<file path="src/rtl/fifo_tx_drain_if.sv">
// Handshake bundle between the FIFO read side / UART TX and the drain FSM.
// master = drain logic, slave = FIFO + transmitter environment.
interface fifo_tx_drain_if #(
  parameter int DW = 8,
  parameter int CW = 8
);
  logic          fifo_empty;
  logic [DW-1:0] fifo_rd_data;
  logic          fifo_rd_inc;
  logic          tx_busy;
  logic [DW-1:0] tx_data;
  logic          tx_data_valid;
  logic [CW-1:0] sent_cnt;
  logic          tx_err;
  logic [1:0]    fsm_state;

  // tx_data_valid is a request held until tx_busy is observed high; the word is
  // accepted on that edge and completed on the first later edge with tx_busy low.
  modport master (
    input  fifo_empty, fifo_rd_data, tx_busy,
    output fifo_rd_inc, tx_data, tx_data_valid, sent_cnt, tx_err, fsm_state
  );

  modport slave (
    output fifo_empty, fifo_rd_data, tx_busy,
    input  fifo_rd_inc, tx_data, tx_data_valid, sent_cnt, tx_err, fsm_state
  );
endinterface

</file>
<file path="src/rtl/fifo_tx_drain.sv">
// Pops one FIFO word at a time and hands it to the UART TX via valid/busy.
// Optional handshake timeout enabled by defining DRAIN_TIMEOUT_EN.
module fifo_tx_drain #(
  parameter int DW      = 8,
  parameter int CW      = 8,
  parameter int TMO_CYC = 255
) (
  input  logic            clk,
  input  logic            rst,
  fifo_tx_drain_if.master bus
);

  typedef enum logic [1:0] {
    IDLE = 2'd0,
    SEND = 2'd1,
    WAIT = 2'd2
  } state_t;

  if (TMO_CYC < 1 || TMO_CYC > 65535) begin : g_tmo_range
    $error("fifo_tx_drain: TMO_CYC out of range 1..65535");
  end

  state_t        state;
  logic          rd_inc;
  logic [DW-1:0] data;
  logic          valid;
  logic [CW-1:0] cnt;
  logic          err;

`ifdef DRAIN_TIMEOUT_EN
  localparam logic [15:0] TMO_LAST = 16'(TMO_CYC - 1);
  logic [15:0] tmo_cnt;

  always_ff @(posedge clk or negedge rst) begin
    if (!rst) begin
      state   <= IDLE;
      rd_inc  <= 1'b0;
      data    <= '0;
      valid   <= 1'b0;
      cnt     <= '0;
      err     <= 1'b0;
      tmo_cnt <= '0;
    end else begin
      rd_inc <= 1'b0;
      err    <= 1'b0;
      case (state)
        IDLE: begin
          if (!bus.fifo_empty && !bus.tx_busy) begin
            data    <= bus.fifo_rd_data;
            rd_inc  <= 1'b1;
            valid   <= 1'b1;
            tmo_cnt <= '0;
            state   <= SEND;
          end
        end
        SEND: begin
          if (bus.tx_busy) begin
            valid <= 1'b0;
            state <= WAIT;
          end else if (tmo_cnt == TMO_LAST) begin
            // Counter would reach TMO_CYC on this edge: drop the word.
            valid <= 1'b0;
            err   <= 1'b1;
            state <= IDLE;
          end else begin
            tmo_cnt <= tmo_cnt + 16'd1;
          end
        end
        WAIT: begin
          if (!bus.tx_busy) begin
            cnt   <= cnt + 1'b1;
            state <= IDLE;
          end
        end
        default: state <= IDLE;
      endcase
    end
  end
`else
  always_ff @(posedge clk or negedge rst) begin
    if (!rst) begin
      state  <= IDLE;
      rd_inc <= 1'b0;
      data   <= '0;
      valid  <= 1'b0;
      cnt    <= '0;
    end else begin
      rd_inc <= 1'b0;
      case (state)
        IDLE: begin
          if (!bus.fifo_empty && !bus.tx_busy) begin
            data   <= bus.fifo_rd_data;
            rd_inc <= 1'b1;
            valid  <= 1'b1;
            state  <= SEND;
          end
        end
        SEND: begin
          if (bus.tx_busy) begin
            valid <= 1'b0;
            state <= WAIT;
          end
        end
        WAIT: begin
          // Busy was already seen high, so a low level here is the falling edge.
          if (!bus.tx_busy) begin
            cnt   <= cnt + 1'b1;
            state <= IDLE;
          end
        end
        default: state <= IDLE;
      endcase
    end
  end

  assign err = 1'b0;
`endif

  assign bus.fifo_rd_inc   = rd_inc;
  assign bus.tx_data       = data;
  assign bus.tx_data_valid = valid;
  assign bus.sent_cnt      = cnt;
  assign bus.tx_err        = err;
  assign bus.fsm_state     = state;

endmodule

</file>
<file path="src/flat_wrapper.sv">
// flat-port wrapper written by rule: the top's interface ports become plain ports
module fifo_tx_drain_flat 
#(
  parameter int DW      = 8,
  parameter int CW      = 8,
  parameter int TMO_CYC = 255
)
  (clk, rst, bus_fifo_empty, bus_fifo_rd_data, bus_tx_busy, bus_fifo_rd_inc, bus_tx_data, bus_tx_data_valid, bus_sent_cnt, bus_tx_err, bus_fsm_state);
  fifo_tx_drain_if #(.DW(DW), .CW(CW)) bus_i ();
  input  logic clk;
  input  logic rst;
  input wire logic [$bits(bus_i.fifo_empty)-1:0] bus_fifo_empty;
  input wire logic [$bits(bus_i.fifo_rd_data)-1:0] bus_fifo_rd_data;
  input wire logic [$bits(bus_i.tx_busy)-1:0] bus_tx_busy;
  output wire logic [$bits(bus_i.fifo_rd_inc)-1:0] bus_fifo_rd_inc;
  output wire logic [$bits(bus_i.tx_data)-1:0] bus_tx_data;
  output wire logic [$bits(bus_i.tx_data_valid)-1:0] bus_tx_data_valid;
  output wire logic [$bits(bus_i.sent_cnt)-1:0] bus_sent_cnt;
  output wire logic [$bits(bus_i.tx_err)-1:0] bus_tx_err;
  output wire logic [$bits(bus_i.fsm_state)-1:0] bus_fsm_state;
  assign bus_i.fifo_empty = bus_fifo_empty;
  assign bus_i.fifo_rd_data = bus_fifo_rd_data;
  assign bus_i.tx_busy = bus_tx_busy;
  assign bus_fifo_rd_inc = bus_i.fifo_rd_inc;
  assign bus_tx_data = bus_i.tx_data;
  assign bus_tx_data_valid = bus_i.tx_data_valid;
  assign bus_sent_cnt = bus_i.sent_cnt;
  assign bus_tx_err = bus_i.tx_err;
  assign bus_fsm_state = bus_i.fsm_state;
  fifo_tx_drain #(.DW(DW), .CW(CW), .TMO_CYC(TMO_CYC)) u_core (.clk(clk), .rst(rst), .bus(bus_i));
endmodule
</file>
<file path="config.mk">
export PLATFORM = ihp-sg13g2
export DESIGN_NAME = fifo_tx_drain_flat
export DESIGN_NICKNAME = d
export VERILOG_FILES = /design/src/rtl/fifo_tx_drain_if.sv /design/src/rtl/fifo_tx_drain.sv /design/src/flat_wrapper.sv
export SDC_FILE = /design/constraint.sdc
export NUM_CORES = 1
export LEC_CHECK = 0
export ABC_CLOCK_PERIOD_IN_PS = 800
export BUFFER_PORTS_ARGS = -buffer_cell sg13g2_buf_1
export CAP_MARGIN = 15
export CORE_AREA = 20 20 83 86
export CTS_CLUSTER_DIAMETER = 30
export DETAILED_ROUTE_END_ITERATION = 16
export DIE_AREA = 0 0 103 106
export PLACE_DENSITY_LB_ADDON = 0.05
export SLEW_MARGIN = 20
export SYNTH_ARGS = -nofsm -noshare
export SYNTH_HDL_FRONTEND = slang
export SYNTH_SLANG_ARGS = --single-unit
export TNS_END_PERCENT = 20
</file>
<file path="constraint.sdc">
create_clock -name clk -period 0.8 [get_ports clk]
set_clock_uncertainty 0.1 [all_clocks]
set_input_delay 0.08 -clock clk [delete_from_list [all_inputs] [get_ports clk]]
set_output_delay 0.08 -clock clk [all_outputs]
set_load 0.005 [all_outputs]
</file>
==> impl_results.html, run 1 <==
<table>
<tr><th>Metric</th><th>Value</th></tr>
<tr><th colspan="2">Status</th></tr>
<tr><td>Run status</td><td>finished with violations</td></tr>
<tr><td>Violations in the final reports</td><td>setup timing</td></tr>
<tr><th colspan="2">Power and ir drop</th></tr>
<tr><td>Pwr per Cell Area</td><td>approximately 1200 nW/µm²</td></tr>
<tr><td>Leakage</td><td>about 110 nW</td></tr>
<tr><td>Maximum vdd ir drop</td><td>around 5.6 mV</td></tr>
<tr><th colspan="2">Clock network</th></tr>
<tr><td>Sink Count</td><td>20</td></tr>
<tr><td>Skew-Pair Late Insertion Delay</td><td>0.18 ns</td></tr>
<tr><td>Clock transition at path regs</td><td>approximately 0.060 ns</td></tr>
<tr><td>Clock root cell</td><td>sg13g2_buf_2</td></tr>
<tr><td>Number of clock buffers inserted by TritonCTS</td><td>5</td></tr>
<tr><td>CTS H-tree depth</td><td>2</td></tr>
<tr><td>Clock tree from TritonCTS</td><td>built</td></tr>
<tr><td>Buffer depth of the longest clock path</td><td>2</td></tr>
<tr><th colspan="2">STA</th></tr>
<tr><td>Fin crit share</td><td>112.3%</td></tr>
<tr><td>Actual slew at the worst max-slew pin</td><td>approximately 0.25 ns</td></tr>
<tr><td>RSZ-0062 raised after global routing</td><td>yes</td></tr>
<tr><td>Max Clock Freq</td><td>1113 MHz</td></tr>
<tr><td>Hold violation total from the final report</td><td>0</td></tr>
<tr><td>Worst Slack Setup Final</td><td>-0.09841 ns</td></tr>
<tr><td>Pins over their fanout limit</td><td>0</td></tr>
<tr><td># setup viols final</td><td>17</td></tr>
<tr><td>Slew Limit Headroom</td><td>89.85%</td></tr>
<tr><td>Period minus WS final</td><td>roughly 0.90 ns</td></tr>
<tr><td>Max-slew violation count</td><td>0</td></tr>
<tr><th colspan="2">Synthesis</th></tr>
<tr><td>Proportion of synthesized chip area in sequential cells</td><td>64.59%</td></tr>
<tr><td>Number of standard cells after synthesis</td><td>between 60 and 70</td></tr>
<tr><td>Total number of yosys warnings</td><td>1</td></tr>
<tr><td>Number of flip-flops and latches in the synthesized netlist</td><td>20</td></tr>
<tr><td>Most common flop cell mapped by yosys</td><td>sg13g2_dfrbpq_1</td></tr>
<tr><td>Combinational family with the most area after synthesis</td><td>simple AND/OR/NAND/NOR gates</td></tr>
<tr><td>Area share of the largest cell type after synthesis</td><td>64.59%</td></tr>
<tr><td>Top cell types by occurrence after synthesis</td><td>sg13g2_dfrbpq_1, sg13g2_mux2_1, sg13g2_xnor2_1, sg13g2_nand4_1, sg13g2_nor2b_2</td></tr>
<tr><td>Number of distinct library cell variants in the gate-level netlist after synthesis</td><td>19</td></tr>
<tr><td>Fraction of synthesized cell area in xor and xnor cells</td><td>under 10%</td></tr>
<tr><td>Net count of the mapped netlist</td><td>between 70 and 80</td></tr>
<tr><td>Top area cells in the synthesized netlist</td><td>sg13g2_dfrbpq_1, sg13g2_mux2_1, sg13g2_xnor2_1</td></tr>
<tr><td>Fraction of synthesized area in multiplexers</td><td>approximately a tenth</td></tr>
<tr><td>Simple-Gate Fraction of Synth Area</td><td>a little over an eighth</td></tr>
<tr><td>Most repeated cell in the gate-level netlist after synthesis</td><td>sg13g2_dfrbpq_1</td></tr>
<tr><td>Cell Area, Synth</td><td>1517 µm²</td></tr>
<tr><td>Synth Area per Inst</td><td>24.47 µm²</td></tr>
<tr><td>Synthesized-area fraction occupied by ao, oa, aoi and oai cells</td><td>under 10%</td></tr>
<tr><td>Synth area leader</td><td>sg13g2_dfrbpq_1</td></tr>
<tr><th colspan="2">Drt</th></tr>
<tr><td>Detailed Routing Iterations Pass 1</td><td>4</td></tr>
<tr><td>Detailed-route DRC error count</td><td>0</td></tr>
<tr><td>DR vias/cell</td><td>4.961</td></tr>
<tr><td>Number of nets with antenna violations after detailed routing</td><td>0</td></tr>
<tr><td>Via count of the routed design</td><td>630</td></tr>
<tr><td>Average wire length per cell after detail routing</td><td>roughly 24 µm</td></tr>
<tr><td>Initial DRC count</td><td>12</td></tr>
<tr><td>Total Routed Length</td><td>2990 µm</td></tr>
<tr><th colspan="2">Setup path</th></tr>
<tr><td>Crit path DAT</td><td>0.87 ns</td></tr>
<tr><td>Category of the critical setup timing path</td><td>reg2reg</td></tr>
<tr><td>Endpoint class of the critical path</td><td>flip-flop</td></tr>
<tr><td>Required arrival time at the worst endpoint</td><td>slightly below 0.8 ns</td></tr>
<tr><td>Launching element type of the critical path</td><td>flip-flop</td></tr>
<tr><td>Highest fanout seen on the critical path</td><td>7</td></tr>
<tr><th colspan="2">GRT</th></tr>
<tr><td>Pin count of the biggest net entering global routing</td><td>9</td></tr>
<tr><td>Number of global-route vias before repair</td><td>around 720</td></tr>
<tr><td>Overall track demand over capacity in global routing</td><td>4.277%</td></tr>
<tr><td>Antenna violations before repair</td><td>0</td></tr>
<tr><td>Overall overflow remaining after global route</td><td>0</td></tr>
<tr><td>Global-route wire length before repair</td><td>approximately 4800 µm</td></tr>
<tr><th colspan="2">Floorplanning</th></tr>
<tr><td>Placeable Area</td><td>3774 µm²</td></tr>
<tr><td>Die Span Y</td><td>106 µm</td></tr>
<tr><td>Die X</td><td>a little over 100 µm</td></tr>
<tr><td>Initial Utilization</td><td>between 40 and 50%</td></tr>
<tr><td>Number of core rows</td><td>16</td></tr>
<tr><td>TAP cells</td><td>0</td></tr>
<tr><td>Io pins</td><td>33</td></tr>
<tr><td>Total Die Area</td><td>roughly 11000 µm²</td></tr>
<tr><th colspan="2">Cells and area</th></tr>
<tr><td>Number of nets at the end of the flow</td><td>139</td></tr>
<tr><td>Final standard cell utilization of the core</td><td>between 50% and 60%</td></tr>
<tr><td>Antenna Cells</td><td>0</td></tr>
<tr><td>Share of post-route cells with drive strength above 1</td><td>between 10% and 20%</td></tr>
<tr><td>Number of cells in the finished layout apart from fillers</td><td>around 130</td></tr>
<tr><td>Synth-to-Final Area Change</td><td>40.43%</td></tr>
<tr><th colspan="2">Worst hold path</th></tr>
<tr><td>Class of the most critical hold timing path</td><td>in2reg</td></tr>
<tr><th colspan="2">Place</th></tr>
<tr><td>Post-DP HPWL</td><td>2256 µm</td></tr>
<tr><td>Weighted congestion at the end of routability-driven global placement</td><td>around 0.5</td></tr>
<tr><td>Number of placed instances with taps included</td><td>around 110</td></tr>
<tr><td>Total of buffers placed on input and output ports</td><td>31</td></tr>
<tr><th colspan="2">Run</th></tr>
<tr><td>Count of maximum capacitance violations</td><td>0</td></tr>
</table>
## path summary, 6_finish.rpt
kind                            slack (ns)                    from  cells after the start                 endpoint
worst max-delay path                  -0.1  u_core.bus.sent_cnt[0]                      3   u_core.bus.sent_cnt[7]
worst min-delay path                  0.04          bus_fifo_empty                      3  u_core.bus.fsm_state[0]
worst max register to register        -0.1  u_core.bus.sent_cnt[0]                      3   u_core.bus.sent_cnt[7]
worst min register to register        0.18  u_core.bus.sent_cnt[7]                      1   u_core.bus.sent_cnt[7]
max in group asynchronous             0.31                     rst                      2   u_core.bus.sent_cnt[1]
min in group asynchronous             0.18                     rst                      1   u_core.bus.sent_cnt[3]
## cell families (layout without fill, tap and decap cells)
| kind of cell | count (synthesis) | count (layout) |
|---|---|---|
| AO/OA/AOI/OAI | 2 | 2 |
| XOR/XNOR | 9 | 9 |
| buffers and inverters | 3 | 68 |
| flip-flops | 20 | 20 |
| multiplexers | 8 | 8 |
| other | 1 | 1 |
| AND/OR/NAND/NOR | 19 | 19 |
## cell usage in the layout (no fill, tap or decap), types with 2 or more instances in the layout
cell and n:
sg13g2_xnor2_1 8, sg13g2_dlygate4sd3_1 9, sg13g2_nand2_1 2, sg13g2_buf_8 3, sg13g2_and4_1 2, sg13g2_mux2_1 8
sg13g2_nand3_1 2, sg13g2_and2_1 2, sg13g2_buf_2 13, sg13g2_dfrbpq_1 18, sg13g2_nand4_1 3, sg13g2_buf_1 42
sg13g2_o21ai_1 2, sg13g2_nor2b_2 3, sg13g2_nor2_1 2, sg13g2_dfrbpq_2 2
## layout make-up
cell class,count,area [µm²]
sequential,20,983.4
fill,223,1644
inverter,1,5.443
multi-input combinational,38,493.5
timing repair buffer,60,580.6
tie,1,7.258
clock buffer,7,59.88
## state kept, by name, indices dropped and copies added (netlist names)
name and cells:
u_core.bus.sent_cnt 8, u_core.bus.tx_data 8, u_core.bus.fsm_state 2, u_core.bus.fifo_rd_inc 1, u_core.bus.tx_data_valid 1
## layer usage
layer	up-vias	share of wire [%]	wire (µm)	GRT usage, %
Metal1	355	-	-	-
Metal2	273	53	1585	10.85
Metal3	2	46	1385	6.847
Metal4	0	0.64	19	0
Metal5	-	0	0	0
## through the flow
| stage | area, µm² | power [mW] | hold slack (ns) | TNS (ns) | setup slack, ns |
|---|---|---|---|---|---|
| after floorplan | 1520 | 1.963 | 0.03814 | -0.6631 | -0.06128 |
| after global placement | 1889 | 2.228 | 0.1655 | -1.107 | -0.08500 |
| after detailed placement | 1889 | 2.239 | 0.1701 | -1.296 | -0.1054 |
| after CTS | 2099 | 2.623 | 0.01939 | -1.365 | -0.1022 |
| after global routing | 2130 | 2.762 | 0.04051 | -2.160 | -0.1421 |
| final | 2130 | 2.630 | 0.03507 | -1.212 | -0.09841 |
## power by group
| part | switching (mW) | total, mW | internal, mW |
|---|---|---|---|
| Sequential | 0.0668 | 1.72 | 1.65 |
| Combinational | 0.232 | 0.556 | 0.324 |
| Clock | 0.205 | 0.357 | 0.152 |
| Total | 0.504 | 2.63 | 2.13 |
## worst max-delay path: stages, from the launching register on
cell and delay (ns):
sg13g2_dfrbpq_1 0.19, sg13g2_nor2b_2 0.19, sg13g2_and4_1 0.21, sg13g2_xor2_1 0.09
## repair_timing
action                                  in CTS  in global routing
setup buffers                                0                  3
hold buffers                                 9                  0
pin swaps                                    4                  2
resized for setup                            2                  5
endpoints found under the setup margin      19                 23
hold endpoints to repair                     9                  0
Power figures use the tool's default switching activity.
==> run 2, diff against run 1 <==
HOLD_SLACK_MARGIN = 0.08   (was default)
==> run 2 against run 1 <==
Net effect: the run still ends with setup timing unresolved; wire length is 0.84% lower; global-route usage hardly changed; sequential share of layout area is 0.46 points lower; worst setup slack better by 0.0070 ns; worst hold slack better by 0.071 ns; critical path depth is 1 higher; sequential power hardly changed; critical endpoint is now u_core.bus.tx_data[5].
==> impl_results.html, run 2 (synthesis results as in run 1) <==
<table>
<tr><th>Metric</th><th>Value</th></tr>
<tr><th colspan="2">STA</th></tr>
<tr><td>Worst hold slack across all endpoints</td><td>0.1060 ns (+0.07091 ns)</td></tr>
<tr><td>Worst Slack Setup Final</td><td>-0.09142 ns (+0.006981 ns)</td></tr>
<tr><td>Period minus WS final</td><td>0.8914 ns (-0.006981 ns)</td></tr>
<tr><td>RSZ-0062 raised after global routing</td><td>yes</td></tr>
<tr><td>Actual slew at the worst max-slew pin</td><td>0.2494 ns (-0.004984 ns)</td></tr>
<tr><td>Hold violation total from the final report</td><td>0 (unchanged)</td></tr>
<tr><td>Fin crit share</td><td>111.4% (-0.87 points)</td></tr>
<tr><td>Pins over their fanout limit</td><td>0 (unchanged)</td></tr>
<tr><td>Slew Limit Headroom</td><td>90.05% (+0.20 points)</td></tr>
<tr><td># setup viols final</td><td>17 (unchanged)</td></tr>
<tr><td>Max Clock Freq</td><td>1122 MHz (+0.78%)</td></tr>
<tr><td>Max-slew violation count</td><td>0 (unchanged)</td></tr>
<tr><td>Setup_tns</td><td>-1.141 ns (+0.07162 ns)</td></tr>
<tr><th colspan="2">Power and ir drop</th></tr>
<tr><td>Maximum vdd ir drop</td><td>8.507 mV (+53%)</td></tr>
<tr><td>Leakage</td><td>112.1 nW (-0.12%)</td></tr>
<tr><td>Pwr per Cell Area</td><td>1233 nW/µm² (-0.18%)</td></tr>
<tr><th colspan="2">Floorplanning</th></tr>
<tr><td>Io pins</td><td>33 (unchanged)</td></tr>
<tr><td>Number of core rows</td><td>16 (unchanged)</td></tr>
<tr><td>Total Die Area</td><td>10920 µm² (unchanged)</td></tr>
<tr><td>Placeable Area</td><td>3774 µm² (unchanged)</td></tr>
<tr><td>Initial Utilization</td><td>40.19% (unchanged)</td></tr>
<tr><td>Die X</td><td>103 µm (unchanged)</td></tr>
<tr><td>Die Span Y</td><td>106 µm (unchanged)</td></tr>
<tr><td>TAP cells</td><td>0 (unchanged)</td></tr>
<tr><th colspan="2">Drt</th></tr>
<tr><td>Detailed-route DRC error count</td><td>0 (unchanged)</td></tr>
<tr><td>Via count of the routed design</td><td>623 (-1.1%)</td></tr>
<tr><td>Initial DRC count</td><td>4 (-8)</td></tr>
<tr><td>Total Routed Length</td><td>2965 µm (-0.84%)</td></tr>
<tr><td>Detailed Routing Iterations Pass 1</td><td>4 (unchanged)</td></tr>
<tr><td>Number of nets with antenna violations after detailed routing</td><td>0 (unchanged)</td></tr>
<tr><td>DR vias/cell</td><td>4.906 (-1.1%)</td></tr>
<tr><td>Average wire length per cell after detail routing</td><td>23.35 µm (-0.84%)</td></tr>
<tr><th colspan="2">Place</th></tr>
<tr><td>Total of buffers placed on input and output ports</td><td>31 (unchanged)</td></tr>
<tr><td>Post-DP HPWL</td><td>2256 µm (unchanged)</td></tr>
<tr><td>Weighted congestion at the end of routability-driven global placement</td><td>0.5133 (unchanged)</td></tr>
<tr><th colspan="2">Cells and area</th></tr>
<tr><td>Antenna Cells</td><td>0 (unchanged)</td></tr>
<tr><td>Share of post-route cells with drive strength above 1</td><td>18.11% (+0.79 points)</td></tr>
<tr><td>Number of nets at the end of the flow</td><td>139 (unchanged)</td></tr>
<tr><td>Final standard cell utilization of the core</td><td>57.12% (+0.67 points)</td></tr>
<tr><td>Synth-to-Final Area Change</td><td>42.11%</td></tr>
<tr><td>Top library cells by usage in the layout, fill and taps aside</td><td>sg13g2_buf_1, sg13g2_dfrbpq_1, sg13g2_buf_2, sg13g2_dlygate4sd3_1</td></tr>
<tr><td>Number of fill cells in the layout</td><td>216 (-3.1%)</td></tr>
<tr><td>Leading cell type in the layout, fill and taps excluded</td><td>sg13g2_buf_1</td></tr>
<tr><th colspan="2">Setup path</th></tr>
<tr><td>Crit path max-delay cell type</td><td>sg13g2_dfrbpq_2</td></tr>
<tr><td>Required arrival time at the worst endpoint</td><td>0.78 ns (about the same)</td></tr>
<tr><td>Crit path DAT</td><td>0.87 ns (about the same)</td></tr>
<tr><td>Endpoint class of the critical path</td><td>flip-flop</td></tr>
<tr><td>Reg-to-reg slack, setup</td><td>-0.09 ns (about the same)</td></tr>
<tr><td>Launching element type of the critical path</td><td>flip-flop</td></tr>
<tr><td>Category of the critical setup timing path</td><td>reg2reg</td></tr>
<tr><td>Maximum single-stage delay on the critical path</td><td>0.20 ns (about the same)</td></tr>
<tr><td>Cell chain of the critical path</td><td>nor3_2 &gt; nor2b_2 &gt; buf_8 &gt; mux2_1</td></tr>
<tr><td>Highest fanout seen on the critical path</td><td>8 (+1)</td></tr>
<tr><th colspan="2">Clock network</th></tr>
<tr><td>Buffer depth of the longest clock path</td><td>2 (unchanged)</td></tr>
<tr><td>Sink Count</td><td>20 (unchanged)</td></tr>
<tr><td>Clock transition at path regs</td><td>0.06 ns (about the same)</td></tr>
<tr><td>Clock root cell</td><td>sg13g2_buf_2</td></tr>
<tr><td>Number of clock buffers inserted by TritonCTS</td><td>5 (unchanged)</td></tr>
<tr><td>CTS H-tree depth</td><td>2 (unchanged)</td></tr>
<tr><td>Clock tree from TritonCTS</td><td>built</td></tr>
<tr><td>Skew-Pair Late Insertion Delay</td><td>0.19 ns (about the same)</td></tr>
<tr><th colspan="2">GRT</th></tr>
<tr><td>Pin count of the biggest net entering global routing</td><td>9 (unchanged)</td></tr>
<tr><td>Global-route wire length before repair</td><td>4845 µm (+0.60%)</td></tr>
<tr><td>Number of global-route vias before repair</td><td>733 (+1.2%)</td></tr>
<tr><td>Overall track demand over capacity in global routing</td><td>4.296% (+0.019 points)</td></tr>
<tr><td>Antenna violations before repair</td><td>0 (unchanged)</td></tr>
<tr><td>Overall overflow remaining after global route</td><td>0 (unchanged)</td></tr>
<tr><th colspan="2">Status</th></tr>
<tr><td>Violations in the final reports</td><td>setup timing</td></tr>
<tr><td>Run status</td><td>finished with violations</td></tr>
<tr><th colspan="2">Run</th></tr>
<tr><td>Count of maximum capacitance violations</td><td>0 (unchanged)</td></tr>
<tr><th colspan="2">Worst hold path</th></tr>
<tr><td>Class of the most critical hold timing path</td><td>in2reg</td></tr>
</table>
-- run 2: cell types whose count changed in the layout (fill, tap and decap cells not counted), sizes merged --
cell,previous run,this run
dlygate4sd2,0,1
buf,58,57
-- run 2: critical path, delay by kind of cell, from the launching register on --
kind                   cells  cell delay, ns
AND/OR/NAND/NOR            2            0.22
multiplexers               1            0.16
flip-flops                 1            0.20
buffers and inverters      1            0.10
-- run 2: power breakdown --
part,switching [mW],total [mW],internal [mW]
sequential,0.0719,1.73,1.66
combinational,0.229,0.572,0.343
clock,0.206,0.358,0.152
-- run 2: final cells by class --
cell class / instances / area (µm²) / area share (%)
repair buffers: 60 / 600.6 / 27.86
inverters: 1 / 5.443 / 0.2525
multi-input cells: 38 / 497.1 / 23.06
clock buffers: 7 / 59.88 / 2.778
flip-flops and latches: 20 / 985.2 / 45.71
tie cells: 1 / 7.258 / 0.3367
-- run 2: per-layer routing --
layer,wire (µm),vias up,share of wire (%),GRT usage [%]
Metal5,0,-,0,0
Metal4,18,0,0.61,0
Metal3,1389,2,47,6.880
Metal2,1557,266,53,10.90
Metal1,-,355,-,-
-- run 2: repair_timing --
item                                    CTS  global route
setup buffers                             0             2
resized for setup                         2             8
endpoints found under the setup margin   19            24
pin swaps                                 4             3
hold endpoints to repair                 10             0
hold buffers                             10             0
-- run 2: worst paths after layout --
kind                                         start                endpoint  cells past startpoint
min in group asynchronous                      rst  u_core.bus.sent_cnt[6]                      1
setup reg to reg           u_core.bus.fsm_state[1]   u_core.bus.tx_data[5]                      4
hold reg to reg             u_core.bus.sent_cnt[7]  u_core.bus.sent_cnt[7]                      1
setup / recovery           u_core.bus.fsm_state[1]   u_core.bus.tx_data[5]                      4
hold / removal                      bus_fifo_empty  u_core.bus.fifo_rd_inc                      4
max in group asynchronous                      rst  u_core.bus.sent_cnt[2]                      2
-- run 2: through the flow --
stage / setup slack [ns] / std cells / power, mW / area (µm²)
final: -0.09142 / 127 / 2.657 / 2156
after global routing: -0.1416 / 127 / 2.792 / 2156
after CTS: -0.1018 / 125 / 2.626 / 2116
after detailed placement: -0.1054 / 108 / 2.239 / 1889
after global placement: -0.08500 / 108 / 2.228 / 1889
after floorplan: -0.06128 / 62 / 1.963 / 1520
==> run 3, diff against run 2 <==
CELL_PAD_IN_SITES_DETAIL_PLACEMENT = 1   (was default)
CELL_PAD_IN_SITES_GLOBAL_PLACEMENT = 1   (was default)
CORE_AREA = default   (was 20 20 83 86)
CORE_MARGIN = 25   (was default)
CORE_UTILIZATION = 36   (was default)
DIE_AREA = default   (was 0 0 103 106)
==> run 3 against run 2 <==
Net effect: the flow still finishes with violations (setup timing); final area rose by 1.1%; first-iteration DRC count rose to 8.3 times the previous value; global-route usage fell by 0.55 points; combinational power fell by 2%; clock-buffer cell count did not move; cell count rose by 3.1%; die area rose by 21%; core utilization fell by 1.1 points; critical path type unchanged.
==> impl_results.html, run 3 (synthesis results as in run 1) <==
<table>
<tr><th>Metric</th><th>Value</th></tr>
<tr><th colspan="2">Power and ir drop</th></tr>
<tr><td>Pwr per Cell Area</td><td>1217 nW/µm² (-1.3%)</td></tr>
<tr><td>Switching share of total power</td><td>19.74% (+0.67 points)</td></tr>
<tr><td>Internal power summed over all cells</td><td>2.128 mW (-1.1%)</td></tr>
<tr><td>Seq pwr share</td><td>64.9% (about the same)</td></tr>
<tr><td>Leakage</td><td>110.9 nW (-1.1%)</td></tr>
<tr><td>Maximum vdd ir drop</td><td>5.400 mV (-37%)</td></tr>
<tr><td>Combinational group share of total power</td><td>21.2% (-0.3 points)</td></tr>
<tr><td>Psw</td><td>523.2 µW (+3.3%)</td></tr>
<tr><td>Clock power share</td><td>13.9% (+0.4 points)</td></tr>
<tr><th colspan="2">GRT</th></tr>
<tr><td>Pin count of the biggest net entering global routing</td><td>9 (unchanged)</td></tr>
<tr><td>Global-route wire length before repair</td><td>4996 µm (+3.1%)</td></tr>
<tr><td>Overall track demand over capacity in global routing</td><td>3.742% (-0.55 points)</td></tr>
<tr><td>Overall overflow remaining after global route</td><td>0 (unchanged)</td></tr>
<tr><td>Number of global-route vias before repair</td><td>747 (+1.9%)</td></tr>
<tr><td>Antenna violations before repair</td><td>0 (unchanged)</td></tr>
<tr><th colspan="2">Floorplanning</th></tr>
<tr><td>Die X</td><td>114.9 µm (+12%)</td></tr>
<tr><td>Number of core rows</td><td>16 (unchanged)</td></tr>
<tr><td>TAP cells</td><td>0 (unchanged)</td></tr>
<tr><td>Placeable Area</td><td>3890 µm² (+3.1%)</td></tr>
<tr><td>Io pins</td><td>33 (unchanged)</td></tr>
<tr><td>Initial Utilization</td><td>38.99% (-1.2 points)</td></tr>
<tr><td>Total Die Area</td><td>13200 µm² (+21%)</td></tr>
<tr><td>Die Span Y</td><td>114.9 µm (+8.4%)</td></tr>
<tr><th colspan="2">Setup path</th></tr>
<tr><td>Required arrival time at the worst endpoint</td><td>0.79 ns (about the same)</td></tr>
<tr><td>Cell family contributing the most delay on the critical path</td><td>simple AND/OR/NAND/NOR gates</td></tr>
<tr><td>Launching element type of the critical path</td><td>flip-flop</td></tr>
<tr><td>Endpoint class of the critical path</td><td>flip-flop</td></tr>
<tr><td>Cell count of the worst reg-to-reg path</td><td>4 (unchanged)</td></tr>
<tr><td>Reg-to-reg slack, setup</td><td>-0.1 ns (about the same)</td></tr>
<tr><td>Crit path max-delay cell type</td><td>sg13g2_dfrbpq_1</td></tr>
<tr><td>Critical Path Sink</td><td>u_core.bus.sent_cnt[2]</td></tr>
<tr><td>Cell chain of the critical path</td><td>nor2b_2 &gt; buf_1 &gt; nand3_1 &gt; xnor2_1</td></tr>
<tr><td>Critical path startpoint</td><td>u_core.bus.sent_cnt[0]</td></tr>
<tr><td>Maximum single-stage delay on the critical path</td><td>0.20 ns (about the same)</td></tr>
<tr><td>Critical path buffers and inverters</td><td>1 (unchanged)</td></tr>
<tr><td>Terminus of the critical flop-to-flop path</td><td>u_core.bus.sent_cnt[2]</td></tr>
<tr><td>Highest fanout seen on the critical path</td><td>7 (-1)</td></tr>
<tr><td>Stages on the worst setup path</td><td>4 (unchanged)</td></tr>
<tr><td>Category of the critical setup timing path</td><td>reg2reg</td></tr>
<tr><td>Crit path DAT</td><td>0.89 ns (+0.02 ns)</td></tr>
<tr><td>Reg-to-reg startpoint</td><td>u_core.bus.sent_cnt[0]</td></tr>
<tr><th colspan="2">Clock network</th></tr>
<tr><td>Clock tree from TritonCTS</td><td>built</td></tr>
<tr><td>Buffer depth of the longest clock path</td><td>2 (unchanged)</td></tr>
<tr><td>Clock transition at path regs</td><td>0.06 ns (about the same)</td></tr>
<tr><td>CTS H-tree depth</td><td>2 (unchanged)</td></tr>
<tr><td>Number of clock buffers inserted by TritonCTS</td><td>5 (unchanged)</td></tr>
<tr><td>Skew-Pair Late Insertion Delay</td><td>0.20 ns (about the same)</td></tr>
<tr><td>Clock root cell</td><td>sg13g2_buf_2</td></tr>
<tr><td>Sink Count</td><td>20 (unchanged)</td></tr>
<tr><th colspan="2">STA</th></tr>
<tr><td>Period minus WS final</td><td>0.8981 ns (+0.006632 ns)</td></tr>
<tr><td>Actual slew at the worst max-slew pin</td><td>0.1486 ns (-0.1008 ns)</td></tr>
<tr><td>RSZ-0062 raised after global routing</td><td>yes</td></tr>
<tr><td>Hold violation total from the final report</td><td>0 (unchanged)</td></tr>
<tr><td>Max Clock Freq</td><td>1114 MHz (-0.74%)</td></tr>
<tr><td>Pins over their fanout limit</td><td>0 (unchanged)</td></tr>
<tr><td># setup viols final</td><td>17 (unchanged)</td></tr>
<tr><td>Worst Slack Setup Final</td><td>-0.09806 ns (-0.006632 ns)</td></tr>
<tr><td>Fin crit share</td><td>112.3% (+0.83 points)</td></tr>
<tr><td>Max-slew violation count</td><td>0 (unchanged)</td></tr>
<tr><td>Slew Limit Headroom</td><td>94.07% (+4.0 points)</td></tr>
<tr><th colspan="2">Drt</th></tr>
<tr><td>Number of nets with antenna violations after detailed routing</td><td>0 (unchanged)</td></tr>
<tr><td>Total Routed Length</td><td>3311 µm (+12%)</td></tr>
<tr><td>Initial DRC count</td><td>33 (+29)</td></tr>
<tr><td>DR vias/cell</td><td>4.916 (+0.21%)</td></tr>
<tr><td>Detailed Routing Iterations Pass 1</td><td>3 (-1)</td></tr>
<tr><td>Average wire length per cell after detail routing</td><td>25.27 µm (+8.3%)</td></tr>
<tr><td>Via count of the routed design</td><td>644 (+3.4%)</td></tr>
<tr><td>Detailed-route DRC error count</td><td>0 (unchanged)</td></tr>
<tr><th colspan="2">Status</th></tr>
<tr><td>Run status</td><td>finished with violations</td></tr>
<tr><td>Violations in the final reports</td><td>setup timing</td></tr>
<tr><th colspan="2">Cells and area</th></tr>
<tr><td>Final design area excluding fillers</td><td>2179 µm² (+1.1%)</td></tr>
<tr><td>Synth-to-Final Area Change</td><td>43.66%</td></tr>
<tr><td>Antenna Cells</td><td>0 (unchanged)</td></tr>
<tr><td>Share of post-route cells with drive strength above 1</td><td>22.14% (+4.0 points)</td></tr>
<tr><td>Final standard cell utilization of the core</td><td>56.02% (-1.1 points)</td></tr>
<tr><td>Leading cell type in the layout, fill and taps excluded</td><td>sg13g2_buf_1</td></tr>
<tr><td>Number of nets at the end of the flow</td><td>143 (+2.9%)</td></tr>
<tr><td>Top library cells by usage in the layout, fill and taps aside</td><td>sg13g2_buf_1, sg13g2_buf_2, sg13g2_dfrbpq_1, sg13g2_dlygate4sd3_1</td></tr>
<tr><th colspan="2">Place</th></tr>
<tr><td>Weighted congestion at the end of routability-driven global placement</td><td>0.4842 (-5.7%)</td></tr>
<tr><td>Total of buffers placed on input and output ports</td><td>31 (unchanged)</td></tr>
<tr><td>Dpl cell area</td><td>1892 µm² (+0.19%)</td></tr>
<tr><td>Post-DP HPWL</td><td>2526 µm (+12%)</td></tr>
<tr><th colspan="2">Worst hold path</th></tr>
<tr><td>Class of the most critical hold timing path</td><td>in2reg</td></tr>
<tr><th colspan="2">Run</th></tr>
<tr><td>Count of maximum capacitance violations</td><td>0 (unchanged)</td></tr>
</table>
[run 3: layer usage]
layer   up-vias  routed length (µm)  track usage [%]
Metal1      362                   -                -
Metal5        -                   0                0
Metal3        2                1419            5.654
Metal2      280                1889            9.809
Metal4        0                   2                0
[run 3: repair_timing]
item,in CTS,in global routing
setup buffers,1,2
hold buffers,11,0
gates resized for setup,2,10
pin swaps,4,2
endpoints found under the hold margin,11,0
setup endpoints to repair,19,24
[run 3: how the worst min path moves through the flow]
stage | to | startpoint | slack, ns | cells after the start
after floorplan | u_core.bus.fsm_state[0] | bus_tx_busy | 0.04 | 1
after global placement | u_core.bus.fsm_state[0] | bus_tx_busy | 0.17 | 2
after detailed placement | u_core.bus.tx_data[5] | bus_fifo_rd_data[5] | 0.17 | 2
after CTS | u_core.bus.fifo_rd_inc | bus_fifo_empty | 0.09 | 4
after global routing | u_core.bus.fifo_rd_inc | bus_fifo_empty | 0.09 | 4
final | u_core.bus.fifo_rd_inc | bus_fifo_empty | 0.09 | 4
[run 3: tightest hold or removal path: cells and delay by family]
family | cells | cell delay [ns]
buffers and inverters | 2 | 0.15
and+or+nand+nor | 2 | 0.13
[run 3: final cells by class]
cell class / count / area (µm²)
Inverter: 1 / 5.443
Multi-Input combinational cell: 38 / 500.8
Timing Repair Buffer: 64 / 620.5
Clock buffer: 7 / 59.88
Fill cell: 251 / 1711
Sequential cell: 20 / 985.2
Tie cell: 1 / 7.258
[run 3: stage by stage]
| step | TNS (ns) | total power, mW | setup slack, ns | std cells | hold slack [ns] |
|---|---|---|---|---|---|
| 3_3_place_gp | -1.177 | 2.236 | -0.09265 | 110 | 0.1662 |
| 5_1_grt | -2.366 | 2.786 | -0.1652 | 131 | 0.08559 |
| 2_1_floorplan | -0.6631 | 1.963 | -0.06128 | 62 | 0.03814 |
| 4_1_cts | -1.249 | 2.656 | -0.08575 | 129 | 0.08790 |
| 3_5_place_dp | -1.447 | 2.253 | -0.1056 | 110 | 0.1720 |
| 6_report | -1.202 | 2.651 | -0.09806 | 131 | 0.08898 |
[run 3: power by group through the flow]
stage	logic [mW]	clock network [mW]	registers [mW]
after floorplan	0.183	0	1.78
after global placement	0.500	0	1.74
after detailed placement	0.508	0	1.75
after CTS	0.551	0.384	1.72
after global routing	0.630	0.418	1.74
final	0.561	0.369	1.72
